<file path="config.mk">
export PLATFORM = ihp-sg13g2
export DESIGN_NAME = aileron_seq_flat
export DESIGN_NICKNAME = d
export VERILOG_FILES = /design/src/rtl/aileron_if.sv /design/src/rtl/aileron_seq.sv /design/src/flat_wrapper.sv
export SDC_FILE = /design/constraint.sdc
export NUM_CORES = 1
export LEC_CHECK = 0
export ABC_AREA = 0
export BUFFER_PORTS_ARGS = -buffer_cell sg13g2_buf_4
export CORE_MARGIN = 20
export CORE_UTILIZATION = 25
export CTS_CLUSTER_DIAMETER = 150
export CTS_CLUSTER_SIZE = 6
export DETAILED_ROUTE_END_ITERATION = 10
export SETUP_SLACK_MARGIN = 0.5
export SLEW_MARGIN = 25
export SYNTH_ARGS = -nofsm -noshare
export SYNTH_HDL_FRONTEND = slang
export SYNTH_SLANG_ARGS = --single-unit
</file>
<file path="constraint.sdc">
create_clock -name clk -period 1.9 [get_ports clk]
set_input_delay 0.19 -clock clk [delete_from_list [all_inputs] [get_ports clk]]
set_output_delay 0.19 -clock clk [all_outputs]
set_load 0.01 [all_outputs]
</file>
<file path="src/rtl/aileron_if.sv">
// aileron_if: command/valve bundle between the flight-command register and
// the aileron valve sequencer.
//   ang        signed angle command (two's complement, ANG_W bits)
//   ang_valid  ang is sampled on a rising edge where this is high
//   center     neutral request, overrides ang_valid
//   valves_l   left valves, thermometer coded, bit i = stage i+1 open
//   valves_r   right valves, thermometer coded, bit i = stage i+1 open
//   busy       position has not reached the target yet
//   at_target  ~busy
// master: command source.  slave: sequencer.
interface aileron_if #(
   parameter int ANG_W  = 4,
   parameter int STAGES = 2
);
   logic signed [ANG_W-1:0]  ang;
   logic                     ang_valid;
   logic                     center;
   logic        [STAGES-1:0] valves_l;
   logic        [STAGES-1:0] valves_r;
   logic                     busy;
   logic                     at_target;

   modport master (
      output ang, ang_valid, center,
      input  valves_l, valves_r, busy, at_target
   );

   modport slave (
      input  ang, ang_valid, center,
      output valves_l, valves_r, busy, at_target
   );
endinterface

</file>
<file path="src/rtl/aileron_seq.sv">
// aileron_seq: rate-limited aileron valve sequencer.
// Maps a signed angle command onto a signed stage position; negative opens
// left valves, positive opens right valves, thermometer coded. The position
// moves one stage at a time with at least STEP_CYC cycles between moves,
// and always passes through neutral (all closed) when changing side.
// Ports:
//   clk  rising-edge clock
//   rst  synchronous active-high reset
//   bus  aileron_if.slave (ang, ang_valid, center in; valves_l, valves_r,
//        busy, at_target out)
module aileron_seq #(
   parameter int ANG_W    = 4,
   parameter int STAGES   = 2,
   parameter int ANG_STEP = 3,
   parameter int STEP_CYC = 4
) (
   input  logic      clk,
   input  logic      rst,
   aileron_if.slave  bus
);

   // Signed position width covering -STAGES..+STAGES.
   localparam int PW = $clog2(STAGES + 1) + 1;
   localparam int CW = (STEP_CYC > 1) ? $clog2(STEP_CYC) : 1;
   localparam logic signed [PW-1:0] ONE      = PW'(1);
   localparam logic        [CW-1:0] DWELL_LD = CW'(STEP_CYC - 1);

   // IDLE: pos==tgt. MOVE: step is taken on the coming edge.
   // DWELL: waiting out the slew interval.
   typedef enum logic [1:0] {IDLE, MOVE, DWELL} state_t;

   state_t               st, st_d;
   logic signed [PW-1:0] tgt, tgt_d, pos, pos_d;
   logic        [CW-1:0] cnt, cnt_d;

   // ---------------- command -> target stage ----------------
   logic signed [ANG_W:0] ax;
   logic        [ANG_W:0] mag;
   logic        [31:0]    m32, lvl32;
   logic signed [PW-1:0]  lvl, cmd_tgt;

   always_comb begin
      // One extra bit so |most-negative| does not overflow.
      ax    = {bus.ang[ANG_W-1], bus.ang};
      mag   = ax[ANG_W] ? unsigned'(-ax) : unsigned'(ax);
      m32   = 32'(mag);
      lvl32 = '0;
      if (m32 != '0)
         lvl32 = (m32 - 32'd1) / 32'(ANG_STEP) + 32'd1;
      if (lvl32 > 32'(STAGES))
         lvl32 = 32'(STAGES);
      lvl     = PW'(lvl32);
      cmd_tgt = ax[ANG_W] ? -lvl : lvl;
   end

   // ---------------- next state ----------------
   always_comb begin
      tgt_d = tgt;
      pos_d = pos;
      cnt_d = cnt;
      st_d  = st;

      if (bus.center)
         tgt_d = '0;
      else if (bus.ang_valid)
         tgt_d = cmd_tgt;

      // Motion follows the registered target; a retarget arriving now only
      // takes effect from the next edge and never restarts the dwell.
      case (st)
         MOVE: begin
            pos_d = (pos < tgt) ? pos + ONE : pos - ONE;
            cnt_d = DWELL_LD;
         end
         DWELL:   cnt_d = cnt - CW'(1);
         default: ;
      endcase

      if (cnt_d != '0)
         st_d = DWELL;
      else if (pos_d != tgt_d)
         st_d = MOVE;
      else
         st_d = IDLE;
   end

   always_ff @(posedge clk) begin
      if (rst) begin
         st  <= IDLE;
         tgt <= '0;
         pos <= '0;
         cnt <= '0;
      end else begin
         st  <= st_d;
         tgt <= tgt_d;
         pos <= pos_d;
         cnt <= cnt_d;
      end
   end

   // ---------------- valve decode ----------------
   // Sign of pos selects the side, so both sides can never be open together.
   logic [STAGES-1:0] vl, vr;

   for (genvar i = 0; i < STAGES; i++) begin : g_stage
      localparam logic signed [PW-1:0] K = PW'(i + 1);
      assign vl[i] = (pos <= -K);
      assign vr[i] = (pos >= K);
   end

   assign bus.valves_l  = vl;
   assign bus.valves_r  = vr;
   assign bus.busy      = (pos != tgt);
   assign bus.at_target = (pos == tgt);

endmodule

</file>
<file path="src/flat_wrapper.sv">
// flat-port wrapper written by rule: the top's interface ports become plain ports
module aileron_seq_flat 
#(
   parameter int ANG_W    = 4,
   parameter int STAGES   = 2,
   parameter int ANG_STEP = 3,
   parameter int STEP_CYC = 4
)
  (clk, rst, bus_ang, bus_ang_valid, bus_center, bus_valves_l, bus_valves_r, bus_busy, bus_at_target);
  aileron_if #(.ANG_W(ANG_W), .STAGES(STAGES)) bus_i ();
  input  logic clk;
  input  logic rst;
  input wire logic [$bits(bus_i.ang)-1:0] bus_ang;
  input wire logic [$bits(bus_i.ang_valid)-1:0] bus_ang_valid;
  input wire logic [$bits(bus_i.center)-1:0] bus_center;
  output wire logic [$bits(bus_i.valves_l)-1:0] bus_valves_l;
  output wire logic [$bits(bus_i.valves_r)-1:0] bus_valves_r;
  output wire logic [$bits(bus_i.busy)-1:0] bus_busy;
  output wire logic [$bits(bus_i.at_target)-1:0] bus_at_target;
  assign bus_i.ang = bus_ang;
  assign bus_i.ang_valid = bus_ang_valid;
  assign bus_i.center = bus_center;
  assign bus_valves_l = bus_i.valves_l;
  assign bus_valves_r = bus_i.valves_r;
  assign bus_busy = bus_i.busy;
  assign bus_at_target = bus_i.at_target;
  aileron_seq #(.ANG_W(ANG_W), .STAGES(STAGES), .ANG_STEP(ANG_STEP), .STEP_CYC(STEP_CYC)) u_core (.clk(clk), .rst(rst), .bus(bus_i));
endmodule
</file>
==> metrics.md <==
| Metric | Value |
|---|---|
| CTS root buffer | `buf_4` |
| Vert. Die Dim | `110 um` |
| Top cells by area, synth | `dfrbpq_1 (40%), nand2b_1 (6.6%), xnor2_1 (5.9%), nor2_1 (4.7%), a21oi_1 (3.7%)` |
| Max Root-Sink Buffers | `2` |
| Standard-cell rows | `17` |
| WHS Path Cells | `2` |
| Final Cycle Share | `60.9%` |
| Max-fanout violation count | `0` |
| Initial core utilization | `27.4%` |
| Critical Path AT | `0.97 ns` |
| Area Overhead vs Synth | `21.6%` |
| Required time worst endpoint | `1.71 ns` |
| GRT Total Usage | `2.74%` |
| Worst hold path type | `in2reg` |
| Pre-antenna DRT Iters | `4` |
| Clk_skew | `0.00137 ns` |
| Most common cell after layout, fill and taps aside | `buf_4` |
| First-pass GRT wire length | `3710 um` |
| Grt total ovfl | `0` |
| Max incr delay on CP | `0.28 ns` |
| Slowest-stage cell, CP | `dfrbpq_1` |
| Tap cells | `0` |
| Unique masters post-synth | `29` |
| Final setup viols | `0` |
| I/O pins | `14` |
| Fillcell total | `304` |
| H-tree level count | `1` |
| TritonCTS clock tree | `done` |
| Core Area | `4500 sq um` |
| Final Critical Period | `1.16 ns` |
| Largest net degree at the start of global routing | `9` |
| Status | `complete, no violations` |
| Worst slew pin tran | `0.167 ns` |
| Critical path origin | `u_core.pos[1]` |
| Pre-CTS setup slack | `0.813 ns` |
| Die Footprint | `12200 sq um` |
| Dpl hpwl | `1910 um` |
| Most frequent cells in the layout | `buf_4 (16), dfrbpq_1 (10), tiehi (10)` |
| Worst Path Max Fanout | `8` |
| Via density | `5.72` |
| Syn Std Cell Area | `1230 sq um` |
| Share of layout cells above drive strength 1 | `19.0%` |
| CP delay by family, top | `simple AND/OR/NAND/NOR gates` |
| Sequential-to-total area share from yosys stat | `39.7%` |
| Worst r2r path cells | `6` |
| Max_slew headroom | `93.3%` |
| DRC | `0` |
| Leakage | `192 nW` |
| Final Power | `0.852 mW` |
| Yosys Warn Count | `1` |
| Setup WS post-layout | `0.742 ns` |
| Clock buffer count from CTS | `3` |
| Reg2reg setup slack | `0.80 ns` |
| CTS clk-pin slew, worst paths | `0.04 ns` |
| Routed via count | `601` |
| Maximum VDD drop | `0.00203 V` |
| First-iteration detailed-routing DRC count | `43` |
| Insertion delay to the later sink of the worst-skew pair | `0.17 ns` |
| Synth Register Bits | `10` |
| F_max | `864 MHz` |
| Worst Setup Start Kind | `flip-flop` |
| Setup crit end kind | `output port` |
| RD Place Congestion | `0.476` |
| Mapped Avg Cell Area | `15.0 sq um` |
| Hold buffers post-CTS | `0` |
| Die Width | `110 um` |
| Setup TNS Final | `0 ns` |
| Power Density | `568 nW/um^2` |
| Worst path bufs/invs | `2` |
| Stages on worst setup path | `5` |
| Final ANT Viol Nets | `0` |
| CTS resizes | `0` |
| Mapped Cells | `82` |
| Critical path capture point | `bus_busy` |
| Synth top area share | `39.7%` |
| Clock sink count | `10` |
| Critical R2R Capture | `u_core.st[0]` |
| R2R Path Start | `u_core.st[0]` |
| PortBufs | `13` |
| Number of global-route vias before repair | `605` |
| Fin. max-slew vios | `0` |
| Unrepaired setup endpoints after global routing | `no` |
| Routed WL | `2250 um` |
| Worst-path cell chain | `nand2b_1 > and2_1 > and4_1 > inv_1 > buf_4` |
| Layout Nets | `115` |
| Setup Fix Bufs, Post-CTS | `0` |
| Per-cell routed wire length | `21.4 um` |
| Hold Fails Final Rpt | `0` |
| N_diodes | `0` |
| Max Cap Violations | `0` |
| Synth area leader | `dfrbpq_1` |
| Worst Path Class, Setup | `reg2out` |
| Antenna violations before repair | `0` |
[stage by stage]
step / instance area, sq um / hold slack (ns) / cells / utilization [%]
2_1_floorplan: 1300 / 0.310 / 91 / -
3_3_place_gp: 1460 / 0.331 / 102 / 32.4
3_5_place_dp: 1460 / 0.335 / 102 / 32.4
4_1_cts: 1500 / 0.156 / 105 / 33.3
5_1_grt: 1500 / 0.159 / 105 / 33.3
6_report: 1500 / 0.157 / 105 / 33.3
[worst min path at each step]
stage | start | end | slack, ns
2_1_floorplan | u_core.cnt[1] | u_core.st[1] | 0.31
3_3_place_gp | rst | u_core.st[1] | 0.33
3_5_place_dp | rst | u_core.st[1] | 0.33
4_1_cts | rst | u_core.st[1] | 0.16
5_1_grt | rst | u_core.cnt[0] | 0.16
6_report | rst | u_core.st[1] | 0.16
[flip-flops by register name (all words and copies together), names as in the netlist]
register	flops
u_core.pos	3
u_core.cnt	2
u_core.st	2
u_core.tgt	3
[where the power goes]
part | switching (mW) | total (mW) | internal [mW]
logic | 0.145 | 0.330 | 0.185
clock network | 0.0459 | 0.104 | 0.0579
registers | 0.0514 | 0.418 | 0.367
[synthesized netlist by cell type]
cell type  instances
and4_1             1
a22oi_1            2
nor4_2             1
nor2_2             1
dfrbpq_1          10
nand3b_1           2
nand3_1            1
nand2_2            1
and3_1             2
and2_1             2
nor2b_2            1
inv_1              4
nor2_1             8
nand2_1            3
nand2b_1           9
o21ai_1            3
tiehi              1
buf_1              2
buf_8              1
a21oi_1            5
nand4_1            1
mux2_1             2
a221oi_1           1
a21o_1             1
nor2b_1            3
xnor2_1            5
nor3_1             2
xor2_1             3
or2_1              4
[worst register-to-register path: stages, from the launching register on]
cell and delay [ns]:
dfrbpq_1 0.25, nor2b_2 0.19, and3_1 0.16, a22oi_1 0.10, xnor2_1 0.14, nor4_2 0.09, nor3_1 0.05
[logic make-up (layout without fill, tap and decap cells)]
kind of cell	after synthesis	count (layout)	synth area share, %
and+or+nand+nor	42	42	32.6
AOI/OAI and AO/OA	12	12	9.85
DFF	10	10	39.7
xor gates and xnor gates	8	8	9.41
buffers and inverters	7	21	4.85
muxes	2	2	2.94
other	1	10	0.588
[per-layer routing]
layer / track usage (%) / vias to the layer above / routed length [um]
Metal5: 0 / - / 0
Metal4: 0 / 0 / 116
Metal2: 8.21 / 257 / 1290
Metal3: 3.41 / 24 / 845
Metal1: - / 320 / -
[final cells by class]
type / instances / area [sq um] / share of cell area [%]
multi-input combinational: 64 / 677 / 45.1
tie: 10 / 72.6 / 4.84
timing repair buffer: 14 / 196 / 13.1
sequential: 10 / 490 / 32.6
inverter: 4 / 21.8 / 1.45
clock buffer: 3 / 43.5 / 2.90
No activity file was read; power rests on OpenSTA's default activity.
